<file path="src/rtl/moore_binary_counter_pkg.sv">
// moore_binary_counter_pkg: shared state encoding for the 2-bit Moore counter.
//   S0..S3 encode the state as {A,B}.
package moore_binary_counter_pkg;
    typedef enum logic [1:0] {
        S0 = 2'b00,
        S1 = 2'b01,
        S2 = 2'b10,
        S3 = 2'b11
    } state_t;
endpackage

</file>
<file path="src/rtl/d_ff_sync_rstn.sv">
// d_ff_sync_rstn: D flip-flop with synchronous active-low reset.
//   clk  : rising-edge clock
//   rstn : synchronous reset, active low, clears q
//   d    : data in
//   q    : registered data out
module d_ff_sync_rstn (
    input  logic clk,
    input  logic rstn,
    input  logic d,
    output logic q
);
    logic q_q;
    logic q_d;
    always_comb begin
        q_d = rstn ? d : 1'b0;
    end
    always_ff @(posedge clk) begin
        q_q <= q_d;
    end
    assign q = q_q;
endmodule

</file>
<file path="src/rtl/moore_binary_counter_beh.sv">
// moore_binary_counter_beh: behavioural 2-bit Moore up-counter with count enable.
//   rstn  : synchronous reset, active low, forces S0
//   clk   : rising-edge clock
//   x_in  : count enable; advance one state per edge when high
//   y_out : high only in S3
module moore_binary_counter_beh
    import moore_binary_counter_pkg::*;
(
    input  logic rstn,
    input  logic clk,
    input  logic x_in,
    output logic y_out
);
    state_t state_q;
    state_t state_d;
    always_comb begin
        state_d = state_q;
        case (state_q)
            S0:      state_d = x_in ? S1 : S0;
            S1:      state_d = x_in ? S2 : S1;
            S2:      state_d = x_in ? S3 : S2;
            S3:      state_d = x_in ? S0 : S3;
            default: state_d = S0;
        endcase
    end
    always_ff @(posedge clk) begin
        state_q <= rstn ? state_d : S0;
    end
    assign y_out = (state_q == S3);
endmodule

</file>
<file path="src/rtl/moore_binary_counter_str.sv">
// moore_binary_counter_str: gate-level 2-bit Moore up-counter built from two D flip-flops.
//   rstn  : synchronous reset, active low, clears A and B
//   clk   : rising-edge clock
//   x_in  : count enable
//   y_out : A & B
//   A, B  : state MSB and LSB
module moore_binary_counter_str (
    input  logic rstn,
    input  logic clk,
    input  logic x_in,
    output logic y_out,
    output logic A,
    output logic B
);
    logic carry;
    logic a_d;
    logic b_d;
    // A toggles only when the LSB carries out, i.e. B=1 and counting.
    and g_carry (carry, B, x_in);
    xor g_a (a_d, A, carry);
    xor g_b (b_d, B, x_in);
    and g_y (y_out, A, B);
    d_ff_sync_rstn u_ff_a (.clk(clk), .rstn(rstn), .d(a_d), .q(A));
    d_ff_sync_rstn u_ff_b (.clk(clk), .rstn(rstn), .d(b_d), .q(B));
endmodule

</file>
<file path="src/rtl/moore_binary_counter.sv">
// moore_binary_counter: runs the behavioural and gate-level counters side by side on one stimulus.
//   rstn      : synchronous reset, active low
//   clk       : rising-edge clock
//   x_in      : count enable
//   y_out     : Moore output of the behavioural variant
//   y_out_str : Moore output of the gate-level variant
//   A, B      : state bits of the gate-level variant
module moore_binary_counter (
    input  logic rstn,
    input  logic clk,
    input  logic x_in,
    output logic y_out,
    output logic y_out_str,
    output logic A,
    output logic B
);
    moore_binary_counter_beh u_beh (
        .rstn (rstn),
        .clk  (clk),
        .x_in (x_in),
        .y_out(y_out)
    );
    moore_binary_counter_str u_str (
        .rstn (rstn),
        .clk  (clk),
        .x_in (x_in),
        .y_out(y_out_str),
        .A    (A),
        .B    (B)
    );
endmodule

</file>
<file path="config.mk">
export PLATFORM = asap7
export DESIGN_NAME = moore_binary_counter
export DESIGN_NICKNAME = d
export VERILOG_FILES = /design/src/rtl/moore_binary_counter_pkg.sv /design/src/rtl/d_ff_sync_rstn.sv /design/src/rtl/moore_binary_counter_beh.sv /design/src/rtl/moore_binary_counter_str.sv /design/src/rtl/moore_binary_counter.sv
export SDC_FILE = /design/constraint.sdc
export NUM_CORES = 1
export LEC_CHECK = 0
export BUFFER_PORTS_ARGS = -buffer_cell BUFx2_ASAP7_75t_R
export CORE_AREA = 1 1 5.1 5.3
export CORNER = BC
export CTS_BUF_LIST = BUFx4_ASAP7_75t_R BUFx8_ASAP7_75t_R
export CTS_CLUSTER_DIAMETER = 8
export CTS_CLUSTER_SIZE = 25
export DETAILED_ROUTE_END_ITERATION = 8
export DIE_AREA = 0 0 6.1 6.3
export GPL_TIMING_DRIVEN = 0
export SETUP_SLACK_MARGIN = 2.0
export SLEW_MARGIN = 20
export SYNTH_ARGS = -nofsm -noshare
export SYNTH_HDL_FRONTEND = slang
export SYNTH_HIERARCHICAL = 1
export SYNTH_MINIMUM_KEEP_SIZE = 0
export SYNTH_SLANG_ARGS = --single-unit
</file>
<file path="constraint.sdc">
# times in ps, capacitances in fF
create_clock -name clk -period 125 [get_ports clk]
set_clock_uncertainty 15 [all_clocks]
set_input_delay 6.25 -clock clk [delete_from_list [all_inputs] [get_ports clk]]
set_output_delay 6.25 -clock clk [all_outputs]
set_load 0.5 [all_outputs]
</file>
== Word-level counts from Yosys, hierarchy flattened ==
Index checks and enable logic that the tools add are counted.
Storage, ports and cells
  input port bits: 3
  flip-flop bits (word level): 4
  output and inout bits: 4
  logic and storage cells: 16
Operators by class
  reductions and logical operators: 1
  eq/ne operators: 3
  bitwise operators: 4
  mux-type cells: 5
Operators with widths (count)
  2-bit case mux with 4 select lines: 1
  2-bit equality test, second input constant: 2
  2-bit 2-to-1 mux: 2
  1-bit AND: 2
  2-bit by 1-bit equality test with 1-bit output, second input constant: 1
  2-bit zero test: 1
  1-bit 2-to-1 mux: 2
  1-bit bitwise XOR: 2

== Longest topological paths before layout ==
Gate-level depths: netlist of the first run.
  depth after elaboration: 2
  gate-level depth with buffers: 4

== Modules after synthesis ==
Netlist of the first run, hierarchy kept.
Modules (own cells, without submodules)
  moore_binary_counter_beh: area each 1.298 sq um, cells an instance 9, instances 1
  d_ff_sync_rstn: area each 0.481 sq um, cells an instance 3, instances 2
  moore_binary_counter_str: area each 0.569 sq um, cells an instance 4, instances 1

== Worst setup path before layout of the first run ==
Ideal clock, no wire load.
  path kind: flip-flop to flip-flop
  from: reg u_str.u_ff_b.q_q (netlist: u_str/u_ff_b/q)
  to: reg u_str.u_ff_a.q_q (netlist: u_str/u_ff_a/q)
  cell stages (with the launch flop): 5
  data required time: 95.1 ps
  path slack: 4.3 ps
  setup time: 14.9 ps
  period minus slack after synthesis: 120.7 ps
  data arrival time: 90.8 ps
  path through: DFFHQNx1 INVx1 NAND2x2 XNOR2x1 AND2x4
Between the ends
  cells in the longest elaborated chain, start to end: 2
RTL lines
  from (decl): RTL line d_ff_sync_rstn.sv:12  | logic q_q;
  from (signal assigned): RTL line d_ff_sync_rstn.sv:18  | q_q <= q_d;
  1-bit AND: RTL line moore_binary_counter_str.sv:19  | and g_carry (carry, B, x_in);
  1-bit bitwise XOR: RTL line moore_binary_counter_str.sv:20  | xor g_a (a_d, A, carry);
  named net u_str.a_d: RTL line moore_binary_counter_str.sv:16  | logic a_d;
  to (signal assigned): RTL line d_ff_sync_rstn.sv:18
  to (decl): RTL line d_ff_sync_rstn.sv:12
The timed path passes the listed nets, and every way through them passes these cells.
A chain may end at the register's enable or synchronous reset.

== Worst setup path in the final report of the first run ==
  from: reg u_str.u_ff_b.q_q (netlist: u_str/u_ff_b/q)
  to: out y_out_str
Between the ends
  cells in the longest elaborated chain, start to end: 1
RTL lines
  1-bit AND: RTL line moore_binary_counter_str.sv:22  | and g_y (y_out, A, B);
  to (decl): RTL line moore_binary_counter.sv:13  | output logic y_out_str,
No other way between the ends.

==> metrics.log, run 1 <==
INFO  metric timing.final.crit_share = 101%
INFO  metric place.port_buffers = 6
INFO  metric postSynthAreaPerCell = around 0.15 um2
INFO  metric final_core_util = between 30% and 40%
INFO  metric timing.hold.worst.class = in2reg
INFO  metric tritoncts_clock_tree = done
INFO  metric grt_overflow_total = 0
INFO  metric synth.cell_area = 2.83 um2
INFO  metric timing.final.max_slew_violations = 0
INFO  metric timing.critical_path.from_type = flip-flop
INFO  metric arrival = about 100 ps
INFO  metric antennaDiodeCount = 0
INFO  metric critPathKind = reg2out
INFO  metric wl_per_cell = 0.746 um
INFO  metric timing.max_slew.rel_slack = 93.8%
INFO  metric cts_root_buf = BUFx4_ASAP7_75t_R
INFO  metric floorplan.rows = 15
INFO  metric area_growth_syn_to_layout = 84.5%
INFO  metric worst_skew_pair.late_latency = 33 ps
INFO  metric initial_core_util = 17.2%
INFO  metric fp.dieW = 6.10 um
INFO  metric cts_max_level = 1
INFO  metric drc = 0
INFO  metric cts_buffer_count = 3
INFO  metric wirelength = 50 um
INFO  metric violations_in_the_final_reports = negative setup slack
INFO  metric synth.lib_cells_used.distinct = 12
INFO  metric die_height = 6.30 um
INFO  metric io_pins = 7
INFO  metric unrepaired_setup_endpoints_after_global_routing = yes
INFO  metric outcome = finished, violations left
INFO  metric nature_of_the_critical_path_endpoint = primary output
INFO  metric synth.top_cell.area_share = 41.2%
INFO  metric final.setup.tns = -0.689 ps
INFO  metric finalSetupViolCount = 1
INFO  metric count_of_mapped_cells_out_of_synthesis = 19
INFO  metric ant_nets = 0
INFO  metric die_area = ~38 um2
INFO  metric grt_pass1_vias = 230
INFO  metric fraction_of_layout_instances_using_a_drive_strength_above_1 = 78.4%
INFO  metric regToRegStartpoint = u_str/u_ff_b/q
INFO  metric r2r_setup_slack = 0.5 ps
INFO  metric synth_top_area_cell = DFFHQNx1_ASAP7_75t_R
INFO  metric grt_start_max_net_pins = 5
INFO  metric gp_congestion = about 0.46
INFO  metric postSynthNetCount = 22
INFO  metric hold_viol = 0
INFO  metric fmax = about 8.0 GHz
INFO  metric timing.max_cap.violations = 0
INFO  metric clock_path_buffers = 2
INFO  metric design.final.nets = between 40 and 50
INFO  metric first_pass_detailed_route_iteration_total = 2
INFO  metric via_count = 216
INFO  metric worst_ep_required_time = roughly 100 ps
INFO  metric clock-sinks = 4
INFO  metric power_leakage = 3.28 nW
INFO  metric synth.ff_latch_count = 4
INFO  metric worst_pin_slew = between 15 and 20 ps
INFO  metric clk_pin_slew = 7 ps
INFO  metric crit_start = u_str/u_ff_b/q
INFO  metric yosys_warnings = 36
INFO  metric timing.rr.end = u_str/u_ff_a/q
INFO  metric first_pass_grt_wire_length = 84 um
INFO  metric setup.worst_path.end = y_out_str
INFO  metric dr.first_iter.drc_count = 2
INFO  metric synth_sequential_area_ratio = 41.2%
INFO  metric final.min_clock_period = 126 ps
INFO  metric synth_area_leaders = DFFHQNx1_ASAP7_75t_R 41%, XNOR2x1_ASAP7_75t_R 12%, AND2x4_ASAP7_75t_R 10%
INFO  metric post_detailed_route_via_to_cell_ratio = 3.22
INFO  metric core = around 16 um2
INFO  metric postLayoutSetupSlackWorst = -0.689 ps
INFO  metric peakVddDrop = 4.61 mV
INFO  metric reg2reg_depth = 5
INFO  metric dp_hpwl = 32.8 um
INFO  metric globalRouteTotalUtil = 1.94%
INFO  metric worst-path-max-fanout = 3
INFO  metric power.density_cell_area = between 30000 and 40000 mW/mm2
worst max-delay path, cell delays in order, from the launching register on:
cell	delay (ps)
DFFHQNx1_ASAP7_75t_R	37
INVx2_ASAP7_75t_R	8
AND2x2_ASAP7_75t_R	15
BUFx3_ASAP7_75t_R	11
cell usage after synthesis (all sizes together):
cell and n:
INV 3, NOR2 1, NAND2 1, AND2 4
OAI21 1, OR3 1, AND3 1, DFFHQN 4
XOR2 1, XNOR2 2
layer usage:
| layer | global-route usage [%] | up-vias | routed length, um |
|---|---|---|---|
| M1 | - | 90 | - |
| M3 | 3.50 | 9 | 27 |
| M2 | 2.77 | 110 | 15 |
| M4 | 2.18 | 7 | 4 |
| M6 | 0 | 0 | 0 |
| M5 | 1.31 | 0 | 3 |
| M7 | 0 | - | 0 |
per-stage QoR:
| stage | hold slack, ps | instance area (um2) | power (W) | worst slack (ps) | std cells |
|---|---|---|---|---|---|
| after floorplan | -8.56 | 2.83 | 0.0000811 | 4.30 | 19 |
| after CTS | 1.18 | 5.22 | 0.000176 | -1.50 | 67 |
| after detailed placement | 8.48 | 4.14 | 0.0000891 | 1.80 | 55 |
| after global routing | 2.45 | 5.22 | 0.000180 | -4.43 | 67 |
| final | 1.63 | 5.22 | 0.000175 | -0.689 | 67 |
| after global placement | 8.20 | 4.14 | 0.0000888 | 2.00 | 55 |
sequential cells by signal, summed over array words and instances (netlist names):
signal / count
u_beh/state_q: 2
u_str/u_ff_a/q: 1
u_str/u_ff_b/q: 1
layout by cell type, fill, tap and decap left out:
cell	n
AND2x2_ASAP7_75t_R	2
AND2x4_ASAP7_75t_R	2
AND3x2_ASAP7_75t_R	1
BUFx2_ASAP7_75t_R	10
BUFx3_ASAP7_75t_R	5
BUFx4_ASAP7_75t_R	3
DFFHQNx1_ASAP7_75t_R	3
DFFHQNx2_ASAP7_75t_R	1
INVx2_ASAP7_75t_R	3
NAND2x2_ASAP7_75t_R	1
NOR2x1_ASAP7_75t_R	1
OAI21x1_ASAP7_75t_R	1
OR3x1_ASAP7_75t_R	1
XNOR2x1_ASAP7_75t_R	2
XOR2x2_ASAP7_75t_R	1
where the power goes:
| group | internal (W) | leakage [nW] | switching [W] |
|---|---|---|---|
| Sequential | 0.0000556 | 0.684 | 0.00000268 |
| Combinational | 0.0000255 | 2.36 | 0.0000157 |
| Clock | 0.0000568 | 0.228 | 0.0000191 |
worst min path at each step:
| stage | start | endpoint | depth (start not counted) |
|---|---|---|---|
| final | x_in | u_beh/state_q[1] | 5 |
| after global routing | x_in | u_beh/state_q[1] | 5 |
| after global placement | rstn | u_beh/state_q[1] | 2 |
| after CTS | x_in | u_beh/state_q[1] | 5 |
| after detailed placement | rstn | u_beh/state_q[1] | 2 |
| after floorplan | rstn | u_beh/state_q[1] | 1 |
cell families after synthesis:
logic type / Yosys count / share of synthesized area [%]
and+or+nand+nor: 8 / 31.4
AOI/OAI and AO/OA: 1 / 4.12
xor gates and xnor gates: 3 / 18.0
buffers and inverters: 3 / 5.15
DFF: 4 / 41.2
cell type report:
cell class | instances | area, um2
fillers | 88 | 11.2
multi-input cells | 12 | 1.52
flip-flops and latches | 4 | 1.18
repair buffers | 15 | 1.17
well taps | 30 | 0.875
clock buffers | 3 | 0.306
inverters | 3 | 0.175
repair_timing:
item                                    CTS  global route
pin swaps                                 1             1
resized for setup                         4             0
hold buffers                              5             0
hold endpoints to repair                  4             0
setup buffers                             4             0
endpoints found under the setup margin    2             3
(Power assumes the default switching activity.)
==> inputs of run 2 (changes only) <==
--- a/config.mk
+++ b/config.mk
@@ -14,6 +14,7 @@
 export DETAILED_ROUTE_END_ITERATION = 8
 export DIE_AREA = 0 0 6.1 6.3
 export GPL_TIMING_DRIVEN = 0
+export PLACE_DENSITY = 0.38
 export SETUP_SLACK_MARGIN = 2.0
 export SLEW_MARGIN = 20
 export SYNTH_ARGS = -nofsm -noshare
==> run 2 against run 1 <==
The run still ends with negative setup slack unresolved. Non-clock buffer count increased by 1. Sequential share of layout area decreased by 0.37 points. Critical path depth unchanged. Cell count increased by 1.5%. Core utilization increased by 0.53 points. Hold slack improved by 1.4 ps. Via count decreased by 0.46%. Sequential power about the same. Critical path type unchanged. Largest cell class unchanged.
==> metrics.log, run 2 (synthesis results as in run 1) <==
INFO  metric grt_start_max_net_pins = 5
INFO  metric postLayoutSetupSlackWorst = -3.26 ps
INFO  metric gp_congestion = 0.457
INFO  metric floorplan.rows = 15
INFO  metric timing.hold.worst.class = in2reg
INFO  metric mostFrequentLayoutCell = BUFx2_ASAP7_75t_R
INFO  metric nature_of_the_critical_path_endpoint = primary output
INFO  metric core = 16.4 um2
INFO  metric power.density_cell_area = 33300 mW/mm2
INFO  metric timing.hold.worst_path_depth = 5
INFO  metric worst_pin_slew = around 20 ps
INFO  metric place.port_buffers = 6
INFO  metric fmax = just under 8 GHz
INFO  metric outcome = finished, violations left
INFO  metric fillerInstances = 84
INFO  metric violations_in_the_final_reports = negative setup slack
INFO  metric timing.critical_path.from_type = flip-flop
INFO  metric fraction_of_layout_instances_using_a_drive_strength_above_1 = 78.9%
INFO  metric dpl.cell_count = 55
INFO  metric clock-sinks = 4
INFO  metric regToRegStartpoint = u_str/u_ff_b/q
INFO  metric post_detailed_route_via_to_cell_ratio = around 3.2
INFO  metric final_cell_mix = 10 x BUFx2_ASAP7_75t_R, 6 x BUFx3_ASAP7_75t_R, 3 x BUFx4_ASAP7_75t_R, 3 x INVx2_ASAP7_75t_R, 3 x DFFHQNx1_ASAP7_75t_R
INFO  metric worst_ep_required_time = 104 ps
INFO  metric cts_root_buf = BUFx4_ASAP7_75t_R
INFO  metric antennaDiodeCount = 0
INFO  metric ant_nets = 0
INFO  metric first_pass_grt_wire_length = between 80 and 90 um
INFO  metric pre_cts_slack = 0.129 ps
INFO  metric timing.final.crit_share = 103%
INFO  metric worstHoldStart = x_in
INFO  metric largest_reg_flops = 2
INFO  metric peakVddDrop = 5.93 mV
INFO  metric worst_skew_pair.late_latency = 33 ps
INFO  metric hold-worst-slack = 3.00 ps
INFO  metric grt_overflow_total = 0
INFO  metric drc = 0
INFO  metric r2r_setup_slack = 0.4 ps
INFO  metric via_count = 215
INFO  metric timing.rr.end = u_str/u_ff_a/q
INFO  metric design.final.nets = 43
INFO  metric dp_hpwl = around 35 um
INFO  metric timing.final.max_slew_violations = 0
INFO  metric final_core_util = between 30% and 40%
INFO  metric cts_buffer_count = 3
INFO  metric hold_viol = 0
INFO  metric dr.first_iter.drc_count = 0
INFO  metric final.setup.tns = -3.26 ps
INFO  metric tritoncts_clock_tree = done
INFO  metric arrival = 107 ps
INFO  metric timing.max_slew.rel_slack = ~94%
INFO  metric worst-path-max-fanout = 4
INFO  metric critPathKind = reg2out
INFO  metric final.min_clock_period = between 100 and 150 ps
INFO  metric die_height = about 6.3 um
INFO  metric initial_core_util = 17.2%
INFO  metric die_area = 38.4 um2
INFO  metric io_pins = 7
INFO  metric globalRouteTotalUtil = 2.08%
INFO  metric wl_per_cell = 0.735 um
INFO  metric fp.dieW = 6.10 um
INFO  metric stdcell_count = 68
INFO  metric first_pass_detailed_route_iteration_total = 1
INFO  metric grt_pass1_vias = 239
INFO  metric area_growth_syn_to_layout = 87.6%
INFO  metric wirelength = 50 um
INFO  metric largest_register = u_beh/state_q
INFO  metric finalSetupViolCount = 1
INFO  metric timing.max_cap.violations = 0
INFO  metric reg2reg_depth = 5
INFO  metric min_to = u_beh/state_q[1]
INFO  metric clk_pin_slew = about 7.4 ps
INFO  metric power_leakage = 3.35 nW
INFO  metric clock_path_buffers = 2
INFO  metric cts_max_level = 1
INFO  metric unrepaired_setup_endpoints_after_global_routing = yes
==> run 2: cell count changes in the layout (fill, tap and decap cells not counted), sizes merged <==
cell  delta
BUF      +1
==> run 2: worst max path at each step <==
stage / slack (ps) / to / cells past startpoint / start
final: -3 / y_out_str / 3 / u_str/u_ff_b/q
after global routing: -6 / y_out_str / 3 / u_str/u_ff_b/q
after CTS: -4 / y_out_str / 3 / u_str/u_ff_b/q
after detailed placement: 0.1 / u_str/u_ff_a/q / 4 / u_str/u_ff_b/q
after global placement: 0.9 / u_str/u_ff_a/q / 4 / u_str/u_ff_b/q
after floorplan: 4 / u_str/u_ff_a/q / 4 / u_str/u_ff_b/q
==> run 2: layer usage <==
metal | up-vias | global-route usage (%) | routed length [um]
M7 | - | 0 | 0
M6 | 0 | 0 | 0
M5 | 0 | 3.59 | 9
M4 | 9 | 0.688 | 1
M3 | 10 | 3.74 | 25
M2 | 103 | 2.36 | 14
M1 | 93 | - | -
==> run 2: area by class of cell <==
cell class                      count  area, um2  share of cell area [%]
Timing Repair Buffer               16       1.25                    23.6
Inverter                            3      0.175                    3.30
Tap cell                           30      0.875                    16.5
Sequential cell                     4       1.18                    22.3
Clock buffer                        3      0.306                    5.77
Multi-Input combinational cell     12       1.52                    28.6
==> run 2: through the flow <==
stage	power (W)	instance area, um2
after floorplan	0.0000811	2.83
after global placement	0.0000889	4.14
after detailed placement	0.0000892	4.14
after CTS	0.000177	5.31
after global routing	0.000182	5.31
final	0.000177	5.31
==> run 2: critical path, cell delays in order, from the launching register on <==
cell and delay (ps):
DFFHQNx1_ASAP7_75t_R 36, INVx2_ASAP7_75t_R 11, AND2x2_ASAP7_75t_R 16, BUFx3_ASAP7_75t_R 11
==> run 2: repair_timing <==
| item | in CTS | in global routing |
|---|---|---|
| setup buffers | 5 | 0 |
| hold buffers | 5 | 0 |
| endpoints found under the setup margin | 3 | 2 |
| endpoints found under the hold margin | 4 | 0 |
| gates cloned | 0 | 0 |
| pin swaps | 2 | 0 |
| resized for setup | 4 | 0 |
==> run 2: where the power goes <==
group | total, W | switching (W) | internal, W
clock | 0.0000754 | 0.0000187 | 0.0000567
sequential | 0.0000583 | 0.00000271 | 0.0000556
combinational | 0.0000431 | 0.0000162 | 0.0000268
==> inputs of run 3 (changes only) <==
--- a/config.mk
+++ b/config.mk
@@ -16,6 +16,7 @@
 export GPL_TIMING_DRIVEN = 0
 export PLACE_DENSITY = 0.38
 export SETUP_SLACK_MARGIN = 2.0
+export SKIP_CTS_REPAIR_TIMING = 1
 export SLEW_MARGIN = 20
 export SYNTH_ARGS = -nofsm -noshare
 export SYNTH_HDL_FRONTEND = slang
==> run 3 against run 2 <==
The flow still finishes with violations (negative setup slack). First-iteration DRC count did not move. Flip-flop and latch count did not move. Global-route usage fell by 0.38 points. Sequential share of layout area rose by 0.25 points. Cell count fell by 1.5%. Sequential power rose by 2%. Non-clock buffer count fell by 1. Via count fell by 1.9%. Hold slack got worse by 2.9 ps. Routed wire length fell by 8.0%.
==> metrics.log, run 3 (synthesis results as in run 1) <==
INFO  metric first_pass_detailed_route_iteration_total = 1
INFO  metric timing.final.max_slew_violations = 0
INFO  metric wirelength = 46 um
INFO  metric cts_root_buf = BUFx4_ASAP7_75t_R
INFO  metric path_cells = INVx2, AND2x2, BUFx3
INFO  metric worst_ep_required_time = 104 ps
INFO  metric final.min_clock_period = 128 ps
INFO  metric hold_viol = 0
INFO  metric grt_pass1_vias = 190
INFO  metric worst_pin_slew = about 24 ps
INFO  metric dr.first_iter.drc_count = 0
INFO  metric cell_class_contributing_the_biggest_share_of_worst_path_delay = flip-flops
INFO  metric clock-sinks = 4
INFO  metric timing.max_slew.rel_slack = 92.4%
INFO  metric post-layout-total-power = 0.000176 W
INFO  metric io_pins = 7
INFO  metric slowest_stage = DFFHQNx1_ASAP7_75t_R
INFO  metric power.combinational.fraction = 23.4%
INFO  metric regToRegStartpoint = u_str/u_ff_b/q
INFO  metric violations_in_the_final_reports = negative setup slack
INFO  metric nature_of_the_critical_path_endpoint = primary output
INFO  metric timing.hold.worst.class = in2reg
INFO  metric dp_hpwl = roughly 35 um
INFO  metric fmax = 7.80 GHz
INFO  metric worst_skew_pair.late_latency = 33 ps
INFO  metric cts_max_level = 1
INFO  metric finalSetupViolCount = 1
INFO  metric m3_wirelength = 21 um
INFO  metric critPathKind = reg2out
INFO  metric clock_path_buffers = 2
INFO  metric fraction_of_layout_instances_using_a_drive_strength_above_1 = 78.4%
INFO  metric die_height = 6.30 um
INFO  metric first_pass_grt_wire_length = roughly 67 um
INFO  metric place.port_buffers = 6
INFO  metric crit_start = u_str/u_ff_b/q
INFO  metric timing.final.crit_share = 103%
INFO  metric peakVddDrop = 5.93 mV
INFO  metric r2r_setup_slack = 0.3 ps
INFO  metric drc = 0
INFO  metric grt_overflow_total = 0
INFO  metric wl_m4 = 2 um
INFO  metric mostFrequentLayoutCell = BUFx2_ASAP7_75t_R
INFO  metric timing.hold.worst_path_depth = 4
INFO  metric largest_register = u_beh/state_q
INFO  metric post_route_m2_wirelength = 12 um
INFO  metric critPathBufInv = 2
INFO  metric post_detailed_route_via_to_cell_ratio = about 3.1
INFO  metric antennaDiodeCount = 0
INFO  metric timing.critical_path.from_type = flip-flop
INFO  metric core = 16.4 um2
INFO  metric final_core_util = 32.0%
INFO  metric clk_pin_slew = 7 ps
INFO  metric floorplan.rows = 15
INFO  metric gp_congestion = 0.457
INFO  metric timing.max_cap.violations = 0
INFO  metric post-route-cell-area = 5.25 um2
INFO  metric power.density_cell_area = 33500 mW/mm2
INFO  metric p_switching = 0.0000371 W
INFO  metric timing.critical_path.slowest_cell_delay = 36 ps
INFO  metric unrepaired_setup_endpoints_after_global_routing = yes
INFO  metric clkPwrFrac = 42.8%
INFO  metric p_int = 0.000139 W
INFO  metric dpl_cell_area = 4.14 um2
INFO  metric cts_buffer_count = 3
INFO  metric area_growth_syn_to_layout = 85.5%
INFO  metric final_cell_mix = 8 x BUFx2_ASAP7_75t_R, 7 x BUFx3_ASAP7_75t_R, 3 x BUFx4_ASAP7_75t_R, 3 x INVx2_ASAP7_75t_R, 3 x DFFHQNx1_ASAP7_75t_R
INFO  metric worst-path-max-fanout = 4
INFO  metric wl_per_cell = 0.687 um
INFO  metric via_count = 211
INFO  metric globalRouteTotalUtil = about 1.7%
INFO  metric pre_cts_slack = between 0.1 and 0.15 ps
INFO  metric tritoncts_clock_tree = done
INFO  metric fp.dieW = 6.10 um
INFO  metric ant_nets = 0
INFO  metric power_leakage = approximately 3.3 nW
INFO  metric critical_path_cell_count = 3
INFO  metric arrival = 107 ps
INFO  metric setup.worst_path.end = y_out_str
INFO  metric reg2reg_depth = 5
INFO  metric outcome = finished, violations left
INFO  metric power_frac_seq = 33.8%
INFO  metric grt_start_max_net_pins = 5
INFO  metric fillerInstances = 87
INFO  metric postLayoutSetupSlackWorst = -3.16 ps
INFO  metric die_area = 38.4 um2
INFO  metric timing.rr.end = u_str/u_ff_a/q
INFO  metric switching_share = a little over a fifth
INFO  metric design.final.nets = 42
INFO  metric initial_core_util = 17.2%
INFO  metric largest_reg_flops = 2
## run 3: cell count changes in the layout (fill, tap and decap cells not counted), sizes merged
cell  delta
BUF      -1
## run 3: routing by layer
layer,up-vias,share of wire (%),global-route usage [%]
M1,89,-,-
M2,97,26,2.15
M3,14,46,2.36
M4,11,4.3,0.688
M5,0,20,3.48
M6,0,0,0
M7,-,0,0
## run 3: layout make-up
type                    instances  area [um2]  share of cell area [%]
repair buffers                 15        1.20                    22.8
inverters                       3       0.175                    3.33
flip-flops and latches          4        1.18                    22.5
multi-input cells              12        1.52                    28.9
clock buffers                   3       0.306                    5.83
well taps                      30       0.875                    16.7
## run 3: how the worst min path moves through the flow
stage,from,to,slack [ps]
floorplan,rstn,u_beh/state_q[1],-9
global placement,rstn,u_beh/state_q[1],8
detailed placement,rstn,u_beh/state_q[1],9
CTS,rstn,u_beh/state_q[1],-26
global route,x_in,u_beh/state_q[0],1
finish,x_in,u_beh/state_q[0],0.09
## run 3: power by group through the flow
stage	logic [W]	registers (W)	clock network (W)
after floorplan	0.0000212	0.0000599	0
after detailed placement	0.0000290	0.0000602	0
after CTS	0.0000291	0.0000592	0.0000760
after global routing	0.0000430	0.0000595	0.0000791
final	0.0000412	0.0000594	0.0000752
after global placement	0.0000287	0.0000602	0
## run 3: metrics by stage
stage | instances | TNS [ps] | hold WS [ps]
after floorplan | 19 | 0 | -8.56
after global placement | 55 | 0 | 8.41
after detailed placement | 55 | 0 | 8.59
after CTS | 58 | -17.2 | -25.7
after global routing | 67 | -7.89 | 1.23
final | 67 | -3.16 | 0.0863
## run 3: worst reg2reg max path, stage delays in order, from the launching register on
cell and delay (ps):
DFFHQNx1_ASAP7_75t_R 38, INVx2_ASAP7_75t_R 9, BUFx3_ASAP7_75t_R 16, NAND2x2_ASAP7_75t_R 8, XNOR2x1_ASAP7_75t_R 17, AND2x4_ASAP7_75t_R 14
